<file path="src/rtl/seg7_pkg.sv">
// ---------------------------------------------------------------------------
// seg7_pkg
//   Shared constants for the 7-segment scan reader: the active-low glyph
//   table (Seg[6:0] = a..g, 0 = segment lit), the blank pattern, the idle
//   anode word and the number of multiplexed digits.
// ---------------------------------------------------------------------------
package seg7_pkg;

    localparam int NUM_DIGITS = 4;

    localparam logic [6:0] SEG7_BLANK   = 7'h7F;
    localparam logic [3:0] SEG7_AN_IDLE = 4'hF;

    localparam logic [6:0] SEG7_GLYPH_0 = 7'h40;
    localparam logic [6:0] SEG7_GLYPH_1 = 7'h79;
    localparam logic [6:0] SEG7_GLYPH_2 = 7'h24;
    localparam logic [6:0] SEG7_GLYPH_3 = 7'h30;
    localparam logic [6:0] SEG7_GLYPH_4 = 7'h19;
    localparam logic [6:0] SEG7_GLYPH_5 = 7'h12;
    localparam logic [6:0] SEG7_GLYPH_6 = 7'h02;
    localparam logic [6:0] SEG7_GLYPH_7 = 7'h78;
    localparam logic [6:0] SEG7_GLYPH_8 = 7'h00;
    localparam logic [6:0] SEG7_GLYPH_9 = 7'h10;
    localparam logic [6:0] SEG7_GLYPH_A = 7'h08;
    localparam logic [6:0] SEG7_GLYPH_B = 7'h03;
    localparam logic [6:0] SEG7_GLYPH_C = 7'h46;
    localparam logic [6:0] SEG7_GLYPH_D = 7'h21;
    localparam logic [6:0] SEG7_GLYPH_E = 7'h06;
    localparam logic [6:0] SEG7_GLYPH_F = 7'h0E;

endpackage

</file>
<file path="src/rtl/seg7_glyph_to_nibble.sv">
// ---------------------------------------------------------------------------
// seg7_glyph_to_nibble
//   Combinational inverse of the nibble->segment decoder.
//   Ports:
//     seg_i    [6:0]  active-low segments a..g
//     valid_o         1 when seg_i is exactly one of the 16 hex glyphs
//     nibble_o [3:0]  decoded hex value (0 when not valid)
// ---------------------------------------------------------------------------
module seg7_glyph_to_nibble
    import seg7_pkg::*;
(
    input  logic [6:0] seg_i,
    output logic       valid_o,
    output logic [3:0] nibble_o
);

    always_comb begin
        valid_o  = 1'b1;
        nibble_o = 4'h0;
        case (seg_i)
            SEG7_GLYPH_0: nibble_o = 4'h0;
            SEG7_GLYPH_1: nibble_o = 4'h1;
            SEG7_GLYPH_2: nibble_o = 4'h2;
            SEG7_GLYPH_3: nibble_o = 4'h3;
            SEG7_GLYPH_4: nibble_o = 4'h4;
            SEG7_GLYPH_5: nibble_o = 4'h5;
            SEG7_GLYPH_6: nibble_o = 4'h6;
            SEG7_GLYPH_7: nibble_o = 4'h7;
            SEG7_GLYPH_8: nibble_o = 4'h8;
            SEG7_GLYPH_9: nibble_o = 4'h9;
            SEG7_GLYPH_A: nibble_o = 4'hA;
            SEG7_GLYPH_B: nibble_o = 4'hB;
            SEG7_GLYPH_C: nibble_o = 4'hC;
            SEG7_GLYPH_D: nibble_o = 4'hD;
            SEG7_GLYPH_E: nibble_o = 4'hE;
            SEG7_GLYPH_F: nibble_o = 4'hF;
            default:      valid_o  = 1'b0;
        endcase
    end

endmodule

</file>
<file path="src/rtl/seg7_scan_reader.sv">
// ---------------------------------------------------------------------------
// seg7_scan_reader
//   Watches a multiplexed 4-digit active-low 7-segment scan bus and rebuilds
//   the displayed 16-bit hex value. A bus word must stay unchanged for
//   STABLE_CYCLES clocks (after a 2-flop synchronizer) before it is committed,
//   which filters scan transitions and glitches.
//   Optional feature macro: SEG7_DP_CAPTURE_EN (decimal point capture, dp_o).
//   Ports:
//     clk_i                 rising-edge clock
//     rst_i                 asynchronous active-high reset
//     an_i          [3:0]   anodes, active-low, an_i[0] = rightmost digit
//     seg_i         [7:0]   segments, active-low, [6:0]=a..g, [7]=dp
//     value_o       [15:0]  reconstructed value, nibble i = digit i
//     digit_valid_o [3:0]   digit i holds a decoded hex glyph
//     update_o              1-cycle pulse on a nibble / valid-bit commit
//     err_o                 1-cycle pulse on illegal glyph or multi-anode
//     dp_o          [3:0]   captured decimal points (SEG7_DP_CAPTURE_EN only)
// ---------------------------------------------------------------------------
module seg7_scan_reader
    import seg7_pkg::*;
#(
    parameter int STABLE_CYCLES = 8,
    parameter int CNT_W         = 4
)
(
    input  logic                    clk_i,
    input  logic                    rst_i,
    input  logic [NUM_DIGITS-1:0]   an_i,
    input  logic [7:0]              seg_i,
    output logic [4*NUM_DIGITS-1:0] value_o,
    output logic [NUM_DIGITS-1:0]   digit_valid_o,
    output logic                    update_o,
    output logic                    err_o
`ifdef SEG7_DP_CAPTURE_EN
    ,
    output logic [NUM_DIGITS-1:0]   dp_o
`endif
);

    // Without dp capture, Seg[7] is masked so dp flicker never restarts settling.
`ifdef SEG7_DP_CAPTURE_EN
    localparam logic [11:0] CMP_MASK = 12'hFFF;
`else
    localparam logic [11:0] CMP_MASK = 12'hF7F;
`endif
    localparam logic [CNT_W-1:0] CNT_MAX = CNT_W'(STABLE_CYCLES);
    localparam logic [CNT_W-1:0] CNT_PRE = CNT_W'(STABLE_CYCLES - 1);

    logic [11:0]             sync1_q, sync2_q;
    logic [11:0]             prev_q;
    logic [CNT_W-1:0]        cnt_q, cnt_d;
    logic [15:0]             value_q, value_d;
    logic [NUM_DIGITS-1:0]   dv_q, dv_d;
    logic                    upd_q, upd_d;
    logic                    err_q, err_d;

    logic [11:0]             word_w;
    logic                    stable_w;
    logic                    commit_w;
    logic [3:0]              an_s_w;
    logic [6:0]              seg_s_w;
    logic                    an_single_w;
    logic                    an_multi_w;
    logic [1:0]              idx_w;
    logic                    glyph_valid_w;
    logic [3:0]              glyph_nib_w;

    assign word_w   = sync2_q & CMP_MASK;
    assign an_s_w   = sync2_q[11:8];
    assign seg_s_w  = sync2_q[6:0];
    assign stable_w = (word_w == prev_q);
    // Exactly one edge: the counter steps from STABLE_CYCLES-1 to STABLE_CYCLES.
    assign commit_w = stable_w && (cnt_q == CNT_PRE);

    always_comb begin
        if (!stable_w)
            cnt_d = '0;
        else if (cnt_q == CNT_MAX)
            cnt_d = cnt_q;
        else
            cnt_d = cnt_q + 1'b1;
    end

    // Anode classification: idle, exactly one digit low, or several low.
    always_comb begin
        an_single_w = 1'b1;
        an_multi_w  = 1'b0;
        idx_w       = 2'd0;
        case (an_s_w)
            4'hE:         idx_w = 2'd0;
            4'hD:         idx_w = 2'd1;
            4'hB:         idx_w = 2'd2;
            4'h7:         idx_w = 2'd3;
            SEG7_AN_IDLE: an_single_w = 1'b0;
            default: begin
                an_single_w = 1'b0;
                an_multi_w  = 1'b1;
            end
        endcase
    end

    seg7_glyph_to_nibble u_glyph (
        .seg_i    (seg_s_w),
        .valid_o  (glyph_valid_w),
        .nibble_o (glyph_nib_w)
    );

`ifdef SEG7_DP_CAPTURE_EN
    logic [NUM_DIGITS-1:0] dp_q, dp_d;
`endif

    always_comb begin
        value_d = value_q;
        dv_d    = dv_q;
        upd_d   = 1'b0;
        err_d   = 1'b0;
`ifdef SEG7_DP_CAPTURE_EN
        dp_d    = dp_q;
`endif
        if (commit_w) begin
            if (an_multi_w) begin
                err_d = 1'b1;
            end else if (an_single_w) begin
                if (seg_s_w == SEG7_BLANK) begin
                    dv_d[idx_w] = 1'b0;
                    upd_d       = 1'b1;
`ifdef SEG7_DP_CAPTURE_EN
                    dp_d[idx_w] = ~sync2_q[7];
`endif
                end else if (glyph_valid_w) begin
                    value_d[{idx_w, 2'b00} +: 4] = glyph_nib_w;
                    dv_d[idx_w] = 1'b1;
                    upd_d       = 1'b1;
`ifdef SEG7_DP_CAPTURE_EN
                    dp_d[idx_w] = ~sync2_q[7];
`endif
                end else begin
                    dv_d[idx_w] = 1'b0;
                    err_d       = 1'b1;
`ifdef SEG7_DP_CAPTURE_EN
                    dp_d[idx_w] = 1'b0;
`endif
                end
            end
        end
    end

    // Synchronizer resets to the idle bus (all ones) so release looks quiet.
    always_ff @(posedge clk_i or posedge rst_i) begin
        if (rst_i) begin
            sync1_q <= '1;
            sync2_q <= '1;
            prev_q  <= CMP_MASK;
            cnt_q   <= '0;
            value_q <= '0;
            dv_q    <= '0;
            upd_q   <= 1'b0;
            err_q   <= 1'b0;
        end else begin
            sync1_q <= {an_i, seg_i};
            sync2_q <= sync1_q;
            prev_q  <= word_w;
            cnt_q   <= cnt_d;
            value_q <= value_d;
            dv_q    <= dv_d;
            upd_q   <= upd_d;
            err_q   <= err_d;
        end
    end

`ifdef SEG7_DP_CAPTURE_EN
    always_ff @(posedge clk_i or posedge rst_i) begin
        if (rst_i)
            dp_q <= '0;
        else
            dp_q <= dp_d;
    end
    assign dp_o = dp_q;
`endif

    assign value_o       = value_q;
    assign digit_valid_o = dv_q;
    assign update_o      = upd_q;
    assign err_o         = err_q;

endmodule

</file>
<file path="config.mk">
export PLATFORM = ihp-sg13g2
export DESIGN_NAME = seg7_scan_reader
export DESIGN_NICKNAME = d
export VERILOG_FILES = /design/src/rtl/seg7_pkg.sv /design/src/rtl/seg7_glyph_to_nibble.sv /design/src/rtl/seg7_scan_reader.sv
export SDC_FILE = /design/constraint.sdc
export NUM_CORES = 1
export LEC_CHECK = 0
export ABC_AREA = 1
export BUFFER_PORTS_ARGS = -buffer_cell sg13g2_buf_2
export CORE_ASPECT_RATIO = 2
export CORE_MARGIN = 20
export CORE_UTILIZATION = 40
export DETAILED_ROUTE_END_ITERATION = 16
export HOLD_SLACK_MARGIN = 0.08
export PLACE_DENSITY = 0.69
export SLEW_MARGIN = 20
export SYNTH_ARGS = -nofsm -noshare
export SYNTH_HDL_FRONTEND = slang
export SYNTH_HIERARCHICAL = 1
export SYNTH_SLANG_ARGS = --single-unit
</file>
<file path="constraint.sdc">
create_clock -name clk_i -period 2.55 [get_ports clk_i]
set_input_delay 0.765 -clock clk_i [delete_from_list [all_inputs] [get_ports clk_i]]
set_output_delay 0.765 -clock clk_i [all_outputs]
set_load 0.005 [all_outputs]
</file>
<file path="ihp-sg13g2_excerpts/config.mk">
# Excerpt of ihp-sg13g2/config.mk
# A value set with ?= is a default, which the design's own settings replace.
export DONT_USE_CELLS += \
sg13g2_lgcp_1 \
sg13g2_sighold \
sg13g2_slgcp_1 \
sg13g2_dfrbp_2
export MIN_ROUTING_LAYER    ?= Metal2
export MAX_ROUTING_LAYER    ?= Metal5
</file>
<file path="ihp-sg13g2_excerpts/tech.lef">
# Excerpt of ihp-sg13g2/lef/sg13g2_tech.lef
LAYER Metal2
  TYPE ROUTING ;
  DIRECTION VERTICAL ;
  PITCH 0.48 ;
  WIDTH 0.20 ;
END Metal2
LAYER Metal3
  TYPE ROUTING ;
  DIRECTION HORIZONTAL ;
  PITCH 0.42 ;
  WIDTH 0.20 ;
END Metal3
LAYER Metal4
  TYPE ROUTING ;
  DIRECTION VERTICAL ;
  PITCH 0.48 ;
  WIDTH 0.20 ;
END Metal4
LAYER Metal5
  TYPE ROUTING ;
  DIRECTION HORIZONTAL ;
  PITCH 0.42 ;
  WIDTH 0.20 ;
END Metal5
# Excerpt of ihp-sg13g2/lef/sg13g2_stdcell.lef
SITE CoreSite
  CLASS CORE ;
  SIZE 0.48 BY 3.78 ;
END CoreSite
</file>
<file path="ihp-sg13g2_excerpts/setRC.tcl">
# Excerpt of ihp-sg13g2/setRC.tcl
# Resistance in kohm and capacitance in pF, per um of wire. Final timing uses extracted values instead.
set_layer_rc -layer Metal2 -resistance 2.53519E-03 -capacitance 1.69121E-04
set_layer_rc -layer Metal3 -resistance 1.54329E-03 -capacitance 1.82832E-04
set_layer_rc -layer Metal4 -resistance 6.31424E-04 -capacitance 1.66454E-04
set_layer_rc -layer Metal5 -resistance 6.84051E-04 -capacitance 8.57431E-05
set_wire_rc -signal -resistance 2.07259E-03 -capacitance 1.73072E-04
set_wire_rc -clock -resistance 2.48603E-03 -capacitance 1.44812E-04
</file>
<file path="ihp-sg13g2_excerpts/cells.lib">
/* An excerpt, not the whole library; the values are those that the flow read. Cells: for some kinds
   of gate, the type with the most instances after synthesis (run 1). It also covers part of the
   worst setup path after synthesis (run 1). Some of that path's arcs have their delay table, with
   only the index points near the path's slews and loads. The other tables are samples, cut to their
   first index points. Everything else is left out. */
/* ihp-sg13g2/lib/sg13g2_stdcell_typ_1p20V_25C.lib */
library (sg13g2_stdcell_typ_1p20V_25C) {
  delay_model : table_lookup;
  capacitive_load_unit (1,pf);
  leakage_power_unit : "1pW";
  time_unit : "1ns";
  voltage_unit : "1V";
  input_threshold_pct_fall : 50;
  input_threshold_pct_rise : 50;
  nom_temperature : 25;
  nom_voltage : 1.2;
  output_threshold_pct_fall : 50;
  output_threshold_pct_rise : 50;
  slew_lower_threshold_pct_fall : 20;
  slew_lower_threshold_pct_rise : 20;
  slew_upper_threshold_pct_fall : 80;
  slew_upper_threshold_pct_rise : 80;
  operating_conditions (sg13g2_stdcell_typ_1p20V_25C) {
    process : 1;
    temperature : 25;
    voltage : 1.2;
  }
  lu_table_template (TIMING_DELAY_7x7ds1) {
    variable_1 : input_net_transition;
    variable_2 : total_output_net_capacitance;
  }
  power_lut_template (passive_POWER_7x1ds1) {
    variable_1 : input_transition_time;
  }
  cell (sg13g2_dfrbpq_1) {
    area : 48.9888;
    cell_leakage_power : 510.516;
    pin (Q) {
      direction : "output";
      function : "IQ";
      timing () {
        related_pin : "CLK";
        timing_sense : non_unate;
        timing_type : rising_edge;
        cell_rise (TIMING_DELAY_7x7ds1) {
          index_1 ("0.0186, 0.0966");
          index_2 ("0.001, 0.0234");
          values ( \
            "0.156312, 0.221556", \
            "0.193883, 0.259702" \
          );
        }
      }
    }
    pin (CLK) {
      direction : "input";
      capacitance : 0.00276968;
      rise_capacitance : 0.00296935;
      fall_capacitance : 0.00253673;
      internal_power () {
        rise_power (passive_POWER_7x1ds1) {
          index_1 ("0.0186, 0.0966");
          values ( \
            "0.0110468, 0.0106605" \
          );
        }
      }
    }
    pin (D) {
      direction : "input";
      capacitance : 0.00141962;
      rise_capacitance : 0.00140953;
      fall_capacitance : 0.00142972;
    }
    pin (RESET_B) {
      direction : "input";
      capacitance : 0.00508666;
      rise_capacitance : 0.00509659;
      fall_capacitance : 0.00507838;
    }
    ff (IQ,IQN) {
      clear : "RESET_B'";
      clocked_on : "CLK";
      next_state : "D";
    }
  }
  cell (sg13g2_inv_1) {
    area : 5.4432;
    cell_leakage_power : 63.0032;
    pin (Y) {
      direction : "output";
      function : "!(A)";
      timing () {
        related_pin : "A";
        timing_sense : negative_unate;
        timing_type : combinational;
        cell_fall (TIMING_DELAY_7x7ds1) {
          index_1 ("0.0186, 0.0966, 0.174");
          index_2 ("0.0234, 0.039, 0.0648");
          values ( \
            "0.0721482, 0.106608, 0.163526", \
            "0.11785, 0.155482, 0.21366", \
            "0.151895, 0.196172, 0.259858" \
          );
        }
      }
    }
    pin (A) {
      direction : "input";
      capacitance : 0.00286745;
      rise_capacitance : 0.0029192;
      fall_capacitance : 0.00281571;
    }
  }
  cell (sg13g2_nand2_1) {
    area : 7.2576;
    cell_leakage_power : 81.2456;
    pin (Y) {
      direction : "output";
      function : "!(A*B)";
      timing () {
        related_pin : "A";
        timing_sense : negative_unate;
        timing_type : combinational;
        cell_rise (TIMING_DELAY_7x7ds1) {
          index_1 ("0.0186, 0.0966, 0.174");
          index_2 ("0.001, 0.0234");
          values ( \
            "0.022718, 0.0868603", \
            "0.0437056, 0.129513", \
            "0.0541793, 0.163308" \
          );
        }
        cell_fall (TIMING_DELAY_7x7ds1) {
          index_1 ("0.0186, 0.0966");
          index_2 ("0.001, 0.0234");
          values ( \
            "0.0301493, 0.124142", \
            "0.0529312, 0.165599" \
          );
        }
      }
    }
    pin (A) {
      direction : "input";
      capacitance : 0.00288593;
      rise_capacitance : 0.00292764;
      fall_capacitance : 0.00284422;
    }
    pin (B) {
      direction : "input";
      capacitance : 0.00297812;
      rise_capacitance : 0.00309603;
      fall_capacitance : 0.0028602;
    }
  }
  cell (sg13g2_nand3_1) {
    area : 9.072;
    pin (Y) {
      direction : "output";
      function : "!(A*B*C)";
      timing () {
        related_pin : "C";
        timing_sense : negative_unate;
        timing_type : combinational;
        cell_fall (TIMING_DELAY_7x7ds1) {
          index_1 ("0.0966, 0.174");
          index_2 ("0.001, 0.0234");
          values ( \
            "0.0828929, 0.223763", \
            "0.099889, 0.250183" \
          );
        }
      }
    }
    pin (A) {
      direction : "input";
      capacitance : 0.00287977;
      rise_capacitance : 0.00291574;
      fall_capacitance : 0.0028438;
    }
    pin (B) {
      direction : "input";
      capacitance : 0.00300949;
      rise_capacitance : 0.00311491;
      fall_capacitance : 0.00290407;
    }
    pin (C) {
      direction : "input";
      capacitance : 0.00297917;
      rise_capacitance : 0.00310025;
      fall_capacitance : 0.00285809;
    }
  }
  cell (sg13g2_nor2_1) {
    area : 7.2576;
    cell_leakage_power : 82.9235;
    pin (Y) {
      direction : "output";
      function : "!(A+B)";
    }
    pin (A) {
      direction : "input";
      capacitance : 0.00304068;
      rise_capacitance : 0.00301218;
      fall_capacitance : 0.00306918;
    }
    pin (B) {
      direction : "input";
      capacitance : 0.00291906;
      rise_capacitance : 0.00299277;
      fall_capacitance : 0.00284534;
    }
  }
  cell (sg13g2_nor2b_1) {
    area : 9.072;
    pin (Y) {
      direction : "output";
      function : "!(A+!B_N)";
      timing () {
        related_pin : "A";
        timing_sense : negative_unate;
        timing_type : combinational;
        cell_rise (TIMING_DELAY_7x7ds1) {
          index_1 ("0.0186, 0.0966, 0.174");
          index_2 ("0.001, 0.0234, 0.039");
          values ( \
            "0.035322, 0.168088, 0.258256", \
            "0.0582541, 0.20336, 0.293643", \
            "0.0706163, 0.236802, 0.328509" \
          );
        }
      }
    }
    pin (A) {
      direction : "input";
      capacitance : 0.00292348;
      rise_capacitance : 0.00299738;
      fall_capacitance : 0.00284958;
    }
    pin (B_N) {
      direction : "input";
      capacitance : 0.00226593;
      rise_capacitance : 0.00229613;
      fall_capacitance : 0.00223574;
    }
  }
  cell (sg13g2_xnor2_1) {
    area : 14.5152;
    cell_leakage_power : 194.767;
    pin (Y) {
      direction : "output";
      function : "!(A^B)";
    }
    pin (A) {
      direction : "input";
      capacitance : 0.00562179;
      rise_capacitance : 0.00565498;
      fall_capacitance : 0.0055886;
    }
    pin (B) {
      direction : "input";
      capacitance : 0.00508831;
      rise_capacitance : 0.00510961;
      fall_capacitance : 0.00506701;
    }
  }
}
</file>
* The excerpt's cells in the synthesized netlist (run 1)
** Cells by type
- nand2_1 :: count 73, area of all instances 529.8 µm²
- dfrbpq_1 :: count 59, area of all instances 2890.3 µm²
- inv_1 :: count 33, area of all instances 179.6 µm²
- nor2_1 :: count 24, area of all instances 174.2 µm²
- nand3_1 :: count 16, area of all instances 145.2 µm²
- nor2b_1 :: count 9, area of all instances 81.6 µm²
- xnor2_1 :: count 6, area of all instances 87.1 µm²
- other types (18) :: count 67, area of all instances 776.5 µm²
- total :: count 287, area of all instances 4864.3 µm²

* Slew, load and delay along the worst setup path after synthesis (run 1)
OpenSTA, ideal clock, no wires.
** Start of the path
- Kind :: flip-flop to flip-flop
- Clock arrival at the launching flip-flop :: 0.0000 ns
** Arc by arc
- dfrbpq_1 :: arc CLK->Q, edge in and out rise->rise, input slew 0.0000 ns, load 0.0125 pF, arc delay 0.1807 ns, arrival at the output 0.1807 ns
- inv_1 :: arc A->Y, edge in and out rise->fall, input slew 0.0612 ns, load 0.0291 pF, arc delay 0.1103 ns, arrival at the output 0.2910 ns
- nor2_2 :: arc A->Y, edge in and out fall->rise, input slew 0.0986 ns, load 0.0060 pF, arc delay 0.0797 ns, arrival at the output 0.3706 ns
- nand2_1 :: arc A->Y, edge in and out rise->fall, input slew 0.0579 ns, load 0.0059 pF, arc delay 0.0642 ns, arrival at the output 0.4348 ns
- nor2_1 :: arc A->Y, edge in and out fall->rise, input slew 0.0521 ns, load 0.0058 pF, arc delay 0.0806 ns, arrival at the output 0.5154 ns
- nor2_2 :: arc B->Y, edge in and out rise->fall, input slew 0.0686 ns, load 0.0051 pF, arc delay 0.0393 ns, arrival at the output 0.5547 ns
- nand2_1 :: arc A->Y, edge in and out fall->rise, input slew 0.0271 ns, load 0.0058 pF, arc delay 0.0391 ns, arrival at the output 0.5938 ns
- nor2_2 :: arc B->Y, edge in and out rise->fall, input slew 0.0404 ns, load 0.0057 pF, arc delay 0.0320 ns, arrival at the output 0.6258 ns
- nand2_1 :: arc A->Y, edge in and out fall->rise, input slew 0.0258 ns, load 0.0060 pF, arc delay 0.0396 ns, arrival at the output 0.6654 ns
- nand2_1 :: arc B->Y, edge in and out rise->fall, input slew 0.0392 ns, load 0.0114 pF, arc delay 0.0862 ns, arrival at the output 0.7516 ns
- nor2b_1 :: arc A->Y, edge in and out fall->rise, input slew 0.0767 ns, load 0.0156 pF, arc delay 0.1453 ns, arrival at the output 0.8969 ns
- nand3_1 :: arc C->Y, edge in and out rise->fall, input slew 0.1508 ns, load 0.0142 pF, arc delay 0.1819 ns, arrival at the output 1.0788 ns
- nand2_1 :: arc A->Y, edge in and out fall->rise, input slew 0.1663 ns, load 0.0029 pF, arc delay 0.0623 ns, arrival at the output 1.1412 ns
- nand2_1 :: arc A->Y, edge in and out rise->fall, input slew 0.0500 ns, load 0.0014 pF, arc delay 0.0412 ns, arrival at the output 1.1824 ns
** At the end point
- Arrival time :: 1.1824 ns
- Required time :: 2.4296 ns
- Slack :: 1.2472 ns

==> impl_metrics.tcl, run 1 <==
set metrics [dict create \
    status "complete, but fails checks" \
    violations "max-fanout violations" \
    cp.arrival_ns 1.84 \
    synthesis.area_um2 4860 \
    postPlaceCellArea_um2 5200 \
    grt_max_degree 17 \
    num_rows 40 \
    vdd_drop_max_mv 7.82 \
    synth_compound_area_frac 0.0164 \
    finalPower_uw 2620 \
    regArea_um2 2890 \
    root_buffer "buf_8" \
    path_common_cell "nand2_1" \
    crit_family "simple AND/OR/NAND/NOR gates" \
    slew_headroom 0.866 \
    finalCriticalPeriod_ns 1.67 \
    synth_top_area_frac 0.594 \
    insertedDiodeCount 0 \
    cp_num_buf_inv 2 \
    hold_path_class "reg -> reg" \
    initial_core_util 0.414 \
    critical_path_class "reg -> reg" \
    ys.flop_type "dfrbpq_1" \
    overflow 0 \
    grt_pass1_vias 1820 \
    yosys.area.top_type "dfrbpq_1" \
    post-synth-top-count-cell "nand2_1" \
    drt_first_pass_iters 4 \
    synthTopCellsByArea "dfrbpq_1, nand2_1, inv_1" \
    drc 0 \
    synth-xor-area-share 0.0358 \
    fmax_mhz 598 \
    cts_setup_buffers 0 \
    nets 364 \
    wl_metal2_um 4490 \
    slowest_stage "nand3_1" \
    drv_fanout 1 \
    synth_cell_type_count 25 \
    antenna_found_initial 0 \
    multi_input_area_um2 1670 \
    synth_comb_area_leader "simple AND/OR/NAND/NOR gates" \
    drt_wl_total_um 7590 \
    dieHeight_um 196 \
    dpl.hpwl_um 5930 \
    ys_seq_area_frac 0.594 \
    synthCells 287 \
    final_util 0.508 \
    place_congestion 0.516 \
    wl_metal3_um 2750 \
    final_antenna_net_count 0 \
    cp.required_ns 2.72 \
    tightestPinTransition_ns 0.337 \
    hold_viol 0 \
    cts_resized 0 \
    cts_sinks 59 \
    final_cell_count_no_fill 353 \
    crit_path_start_kind "register" \
    io_pins 36 \
    tritoncts "done" \
    synthTopCellsByCount "nand2_1, dfrbpq_1, inv_1" \
    wl_metal4_um 356 \
    cts_hold_buf 0 \
    p_per_area_nw_per_um2 439 \
    synthSimpleGateAreaFrac 0.290 \
    clock_skew_ns 0.00933 \
    end_kind "register" \
    nWellTaps 0 \
    routed.top_layer "Metal4" \
    area_delta_synth_final_pct 22.8 \
    rsz0062_at_grt "no" \
    post-route-cell-area_um2 5970 \
    cpPeakStageDelay_ns 0.26 \
    post-route-period-util 0.656 \
    grtUsageTotal 0.0485 \
    clkTransAtPathRegs_ns 0.03 \
    place_inst 331 \
    fillCellCount 672 \
    core_region_area_um2 11800 \
    drv_slew 0 \
    cts_buffer_depth 2 \
    yosysWarningCount 4 \
    crit_fanout 7 \
    setup-tns-final_ns 0 \
    reg2reg_slack_ns 0.88 \
    hp-start "sync1_q[6]" \
    max-cap-violations 0 \
    cp-startpoint "sync2_q[5]" \
    drive_gt1_frac 0.212 \
    cts-buffers-inserted 17 \
    syn_area_per_cell_um2 16.9 \
    ys_ff_latch 59 \
    via_per_inst 5.56 \
    synth_mux_area_frac 0 \
    path_cells "inv_1, nor2_1, inv_1, nor2_1, nand2_1, nand3_1, nor2_1, nand2_1, nand2_1, nor2b_1, nand3_1, nand2_1, nand2_1" \
    die_x_um 118 \
    wl_per_cell_um 21.5 \
    finalSetupViolCount 0 \
    grt_pass1_wl_um 11800 \
    r2r-start "sync2_q[5]" \
    synth_nets 301 \
    p_leak_uw 0.401 \
    drt_iter0_markers 95 \
    dieArea_um2 23100 \
    io_buffers 34 \
    vias 1963 \
    clk_latency_ns 0.29 \
    cts_max_level 4 \
]
==> metal layers <==
layer | global-route usage | vias up
Metal1 | - | 1085
Metal2 | 0.141 | 831
Metal3 | 0.0627 | 47
Metal4 | 0 | 0
Metal5 | 0 | -
==> metrics by stage <==
stage / setup WS [ns] / hold slack, ns
4_1_cts: 0.851 / 0.184
2_1_floorplan: 0.542 / 0.184
3_3_place_gp: 0.911 / 0.184
6_report: 0.878 / 0.184
5_1_grt: 0.647 / 0.163
3_5_place_dp: 0.892 / 0.184
==> power by group <==
group          switching [µW]  internal, µW
registers                10.1          1260
logic                    48.8          25.8
clock network             335           942
total                     394          2230
==> logic make-up after synthesis <==
family,count (synthesis)
simple gates,164
flops,59
buf+inv,44
compound gates,8
xor+xnor,12
==> sequential cells by signal (all words and copies together), names as in the netlist <==
| signal | count |
|---|---|
| prev_q | 11 |
| value_o | 16 |
| cnt_q | 4 |
| digit_valid_o | 4 |
| err_o | 1 |
| sync1_q | 11 |
| sync2_q | 11 |
| update_o | 1 |
==> placed cells by master (no fill, tap or decap), types with 3 or more instances in the layout <==
cell	n
a21oi_1	3
buf_1	15
buf_16	16
buf_2	34
dfrbpq_1	59
inv_1	38
inv_2	6
nand2_1	73
nand2_2	4
nand3_1	16
nand4_1	16
nor2_1	24
nor2_2	9
nor2b_1	9
nor3_1	5
nor3_2	4
xnor2_1	6
xor2_1	6
==> area by class of cell <==
type,count,share of cell area
clock buffer,17,0.125
clock inverter,5,0.00456
inverter,39,0.0374
multi-input combinational,184,0.279
sequential,59,0.484
timing repair buffer,49,0.0699
==> path summary, 6_finish.rpt <==
path,to,cells past startpoint
max,value_o[3],13
min,sync2_q[6],0
max reg2reg,value_o[3],13
min reg2reg,sync2_q[6],0
max in group asynchronous,sync2_q[5],4
min in group asynchronous,sync2_q[11],2
Power figures use the tool's default switching activity.
==> run 2: changes to the inputs <==
Settings changed: ABC_AREA 1 to 0, PLACE_DENSITY 0.69 to 0.71.
Clock period 2.55 ns to 1.4 ns, I/O delays scaled along.
==> run 2 against run 1 <==
Effect of this change:
- power grew 85%
- the run ends with max-fanout violations, negative setup slack unresolved
- clock power up 82%
- largest power group unchanged
- sequential share of layout area down 4.7 points
- cell area grew 11%
- die area grew 2.8%
- wire length grew 11%
==> impl_metrics.tcl, run 2 <==
set metrics [dict create \
    path_common_cell "buf_2" \
    cp-startpoint "sync2_q[2]" \
    cp.required_ns 1.57 \
    clock_skew_ns 0.00770 \
    slowest_stage "dfrbpq_2" \
    root_buffer "buf_8" \
    path_cells "inv_2, buf_2, nor4_1, a22oi_1, nand4_1, buf_4, nand2_2, nor4_2, buf_2, mux2_1" \
    end_kind "register" \
    reg2reg_slack_ns -0.11 \
    p_per_area_nw_per_um2 731 \
    crit_fanout 5 \
    cts-buffers-inserted 17 \
    yosysWarningCount 4 \
    grtUsageTotal 0.0529 \
    grt.metal4_usage 0.00402 \
    finalPower_uw 4850 \
    finalSetupViolCount 16 \
    synth_nets 258 \
    nets 382 \
    cts_max_level 4 \
    use_metal2 0.153 \
    crit_cells 10 \
    synthTopCellsByArea "dfrbpq_1, mux2_1, xnor2_1" \
    num_rows 41 \
    core_region_area_um2 12300 \
    dpl.hpwl_um 6550 \
    ys_seq_area_frac 0.572 \
    slew_headroom 0.891 \
    grt_pass1_vias 2022 \
    die_x_um 119 \
    r2r-end "value_o[6]" \
    synthTopCellsByCount "dfrbpq_1, inv_1, mux2_1" \
    clk_latency_ns 0.29 \
    cts_hold_buf 0 \
    yosys.area.top_type "dfrbpq_1" \
    hold_path_class "reg -> reg" \
    grt.metal3_usage 0.0662 \
    tritoncts "done" \
    layout_commonest_cell "buf_1" \
    drv_slew 0 \
    post-route-period-util 1.08 \
    nWellTaps 0 \
    finalCriticalPeriod_ns 1.51 \
    vias 2109 \
    drv_fanout 1 \
    cp_num_buf_inv 4 \
    final_antenna_net_count 0 \
    cp.arrival_ns 1.68 \
    hold-worst-slack_ns 0.189 \
    p_leak_uw 0.409 \
    io_buffers 34 \
    drt_iter0_markers 125 \
    vdd_drop_max_mv 6.02 \
    mostFrequentLayoutCells "buf_1, dfrbpq_1, buf_2" \
    tightestPinTransition_ns 0.273 \
    syn_area_per_cell_um2 20.7 \
    initial_core_util 0.412 \
    cts_buffer_depth 2 \
    r2r-start "sync2_q[2]" \
    largest_reg_flops 16 \
    antenna_found_initial 0 \
    setup_ws_ns -0.110 \
    grt-busiest-layer "Metal2" \
    cpPeakStageDelay_ns 0.19 \
    fmax_mhz 662 \
    drive_gt1_frac 0.286 \
    crit_end "value_o[6]" \
    status "complete, but fails checks" \
    crit_family "simple AND/OR/NAND/NOR gates" \
    cts_sinks 59 \
    max-cap-violations 0 \
    via_per_inst 5.68 \
    clkTransAtPathRegs_ns 0.03 \
    ys_ff_latch 59 \
    crit_path_start_kind "register" \
    wl_metal4_um 367 \
    area_delta_synth_final_pct 31.3 \
    synthCells 244 \
    wl_per_cell_um 22.8 \
    critical_path_class "reg -> reg" \
    wl_metal2_um 5140 \
    reg2reg_depth 10 \
    grt_pass1_wl_um 13200 \
    drt_first_pass_iters 4 \
    violations "max-fanout violations, negative setup slack" \
    place_congestion 0.499 \
    io_pins 36 \
    insertedDiodeCount 0 \
    drt_wl_total_um 8450 \
    rsz0062_at_grt "yes" \
    overflow 0 \
    synth_cell_type_count 33 \
    ys.flop_type "dfrbpq_1" \
    synth_top_area_frac 0.572 \
    dieHeight_um 199 \
    wl_metal3_um 2940 \
    post-synth-top-count-cell "dfrbpq_1" \
    hold_viol 0 \
    drc 0 \
    grt_max_degree 17 \
    dieArea_um2 23800 \
    synthesis.area_um2 5050 \
]
[run 2: changes by cell type in the layout (fill, tap and decap cells not counted), sizes merged, moves of 8 or more]
cell   change
and2      +10
buf       +68
inv       -14
mux2      +20
nand2     -65
nand3     -14
nor2      -20
o21ai      +8
[run 2: area by class of cell]
class | count | area [µm²]
flip-flops and latches | 59 | 2900
inverters | 25 | 167
clock buffers | 17 | 749
fillers | 645 | 5640
repair buffers | 117 | 1000
clock inverters | 5 | 27.2
multi-input cells | 148 | 1790
[run 2: where the power goes]
part           total [µW]  switching (µW)  internal [µW]
Clock                2330             613           1720
Combinational         210             116           93.4
Sequential           2310            15.0           2300
[run 2: metrics by stage]
stage	cells	instance area, µm²	utilization	worst slack, ns	setup TNS (ns)
global placement	339	5630	0.459	-0.127	-1.33
finish	371	6640	0.541	-0.110	-1.16
global route	371	6640	0.541	-0.180	-2.46
floorplan	244	5060	-	0.00485	0
detailed placement	339	5630	0.459	-0.161	-1.82
CTS	367	6520	0.531	-0.0490	-0.465
[run 2: how the worst min path moves through the flow]
stage,start,end,slack [ns],cells past startpoint
2_1_floorplan,sync1_q[0],sync2_q[0],0.18,0
3_3_place_gp,sync1_q[4],sync2_q[4],0.18,0
3_5_place_dp,sync1_q[3],sync2_q[3],0.18,0
4_1_cts,sync1_q[3],sync2_q[3],0.19,0
5_1_grt,sync1_q[3],sync2_q[3],0.19,0
6_report,sync1_q[3],sync2_q[3],0.19,0
[run 2: logic make-up (layout without fill, tap and decap cells)]
family | count (synthesis) | count (layout) | synth area share
and+or+nand+nor | 86 | 86 | 0.169
AOI/OAI and AO/OA | 25 | 25 | 0.0513
muxes | 20 | 20 | 0.0718
buffers and inverters | 37 | 164 | 0.0876
xor gates and xnor gates | 17 | 17 | 0.0488
DFF | 59 | 59 | 0.572
[run 2: layer usage]
metal,vias up,part of all wire
Metal3,71,0.35
Metal4,0,0.043
Metal2,898,0.61
Metal1,1140,-
Metal5,-,0
[run 2: repair_timing]
action | in CTS | in global routing
endpoints found under the setup margin | 18 | 22
gates resized for setup | 17 | 23
pin swaps | 12 | 18
setup buffers | 9 | 5
==> run 3: changes to the inputs <==
Settings changed: CTS_CLUSTER_SIZE from default to 5, REMOVE_ABC_BUFFERS from default to 1.
==> run 3 against run 2 <==
Effect of this change:
- the run still ends with max-fanout violations, negative setup slack unresolved
- die area stayed put
- critical path depth is 4 higher
- via count is 0.57% higher
- maximum frequency is 5.1% higher
- register-to-register slack better by 0.07 ns
- power is 0.37% lower
- count of clock-buffer cells in the layout stayed put
- sequential cell count stayed put
- sequential share of layout area is 0.32 points higher
- cell area is 0.85% lower
- first-iteration DRC count is 38% higher
- combinational power hardly changed
- critical endpoint is now value_o[13]
- highest routed layer unchanged
==> impl_metrics.tcl, run 3 (synthesis results as in run 2) <==
set metrics [dict create \
    hold_end "sync2_q[11]" \
    cp.arrival_ns 1.60 \
    violations "max-fanout violations, negative setup slack" \
    drv_fanout 1 \
    r2r-start "sync2_q[1]" \
    nets 378 \
    io_pins 36 \
    wl_per_cell_um 24.2 \
    critical_path_class "reg -> reg" \
    clock_skew_ns 0.0132 \
    finalPower_uw 4840 \
    reg2reg_slack_ns -0.04 \
    path_common_cell "buf_1" \
    drt_wl_total_um 8890 \
    reg2reg_depth 14 \
    area_delta_synth_final_pct 30.2 \
    fillCellCount 660 \
    die_x_um 119 \
    num_rows 41 \
    cts-buffers-inserted 17 \
    rsz0062_at_grt "yes" \
    final_antenna_net_count 0 \
    setup_ws_ns -0.0367 \
    max-cap-violations 0 \
    crit_cells 14 \
    tightestPinTransition_ns 0.282 \
    core_region_area_um2 12300 \
    r2r-end "value_o[13]" \
    crit_path_start_kind "register" \
    cpPeakStageDelay_ns 0.19 \
    initial_core_util 0.412 \
    final_util 0.536 \
    holdPathStages 0 \
    clk_latency_ns 0.29 \
    end_kind "register" \
    hold_path_class "reg -> reg" \
    p_per_area_nw_per_um2 735 \
    grt_max_degree 17 \
    insertedDiodeCount 0 \
    fmax_mhz 696 \
    dieArea_um2 23800 \
    place_congestion 0.486 \
    hold_viol 0 \
    root_buffer "buf_8" \
    largest_reg_flops 16 \
    cts_sinks 59 \
    antenna_found_initial 0 \
    grt_pass1_vias 2052 \
    overflow 0 \
    drive_gt1_frac 0.264 \
    post-route-period-util 1.03 \
    drt_first_pass_iters 4 \
    hp-start "sync1_q[11]" \
    grt_pass1_wl_um 14000 \
    dpl.hpwl_um 6830 \
    layout_commonest_cell "buf_1" \
    cp_num_buf_inv 8 \
    vdd_drop_max_mv 8.56 \
    mostFrequentLayoutCells "buf_1, dfrbpq_1, buf_2" \
    tritoncts "done" \
    io_buffers 34 \
    slowest_stage "dfrbpq_1" \
    finalCriticalPeriod_ns 1.44 \
    dieHeight_um 199 \
    hold-worst-slack_ns 0.189 \
    via_per_inst 5.78 \
    setup-tns-final_ns -0.349 \
    grtUsageTotal 0.0571 \
    cts_buffer_depth 2 \
    cp.required_ns 1.56 \
    path_cells "inv_2, nor2b_1, a21o_1, a22oi_1, buf_1, buf_1, buf_1, buf_1, buf_1, buf_1, buf_1, nand2_2, and2_1, mux2_1" \
    drc 0 \
    finalSetupViolCount 17 \
    clkTransAtPathRegs_ns 0.03 \
    nWellTaps 0 \
    cts_max_level 4 \
    status "complete, but fails checks" \
    p_leak_uw 0.406 \
    dp_slack_ns -0.157 \
    crit_family "buffers and inverters" \
    drt_iter0_markers 173 \
    drv_slew 0 \
    slew_headroom 0.888 \
    vias 2121 \
    crit_fanout 5 \
]
==> run 3: cell types whose count changed in the layout (fill, tap and decap cells not counted), sizes merged <==
cell | before | now
buf | 134 | 130
==> run 3: how the worst max path moves through the flow <==
| stage | startpoint | end | slack [ns] |
|---|---|---|---|
| finish | sync2_q[1] | value_o[13] | -0.04 |
| CTS | sync2_q[3] | value_o[4] | -0.02 |
| global route | sync2_q[1] | value_o[4] | -0.13 |
| floorplan | rst_i | cnt_q[0] | -0.26 |
| global placement | sync2_q[6] | value_o[4] | -0.11 |
| detailed placement | sync2_q[6] | value_o[4] | -0.16 |
==> run 3: through the flow <==
step,instances,instance area [µm²]
after detailed placement,330,5560
after global placement,330,5560
after floorplan,232,4750
after CTS,367,6540
final,367,6580
after global routing,367,6580
==> run 3: worst reg2reg max path, stage delays in order (launching register included) <==
cell      delay, ns
dfrbpq_1       0.19
inv_2          0.06
nor2b_1        0.09
a21o_1         0.12
a22oi_1        0.12
buf_1          0.10
buf_1          0.06
buf_1          0.06
buf_1          0.07
buf_1          0.07
buf_1          0.06
buf_1          0.07
nand2_2        0.07
and2_1         0.08
mux2_1         0.10
==> run 3: what timing repair did <==
item	4_1_cts	5_1_grt
hold buffers	0	0
endpoints found under the setup margin	18	21
pin swaps	10	2
gates resized for setup	23	13
setup buffers	15	0
==> run 3: final cells by class <==
class / count / area, µm² / share of cell area
timing repair buffer: 113 / 973 / 0.148
multi-input combinational: 148 / 1770 / 0.270
sequential: 59 / 2900 / 0.440
clock inverter: 5 / 27.2 / 0.00414
inverter: 25 / 160 / 0.0243
clock buffer: 17 / 749 / 0.114
==> run 3: per-layer routing <==
| layer | track usage | vias up | wire length (µm) |
|---|---|---|---|
| Metal1 | - | 1119 | - |
| Metal2 | 0.183 | 920 | 5550 |
| Metal3 | 0.0603 | 82 | 2690 |
| Metal4 | 0.00161 | 0 | 652 |
| Metal5 | 0 | - | 0 |
==> run 3: report_power, final <==
group          switching [µW]  internal, µW
Clock                     600          1710
Combinational             118          90.3
Sequential               13.7          2300
Total                     732          4100
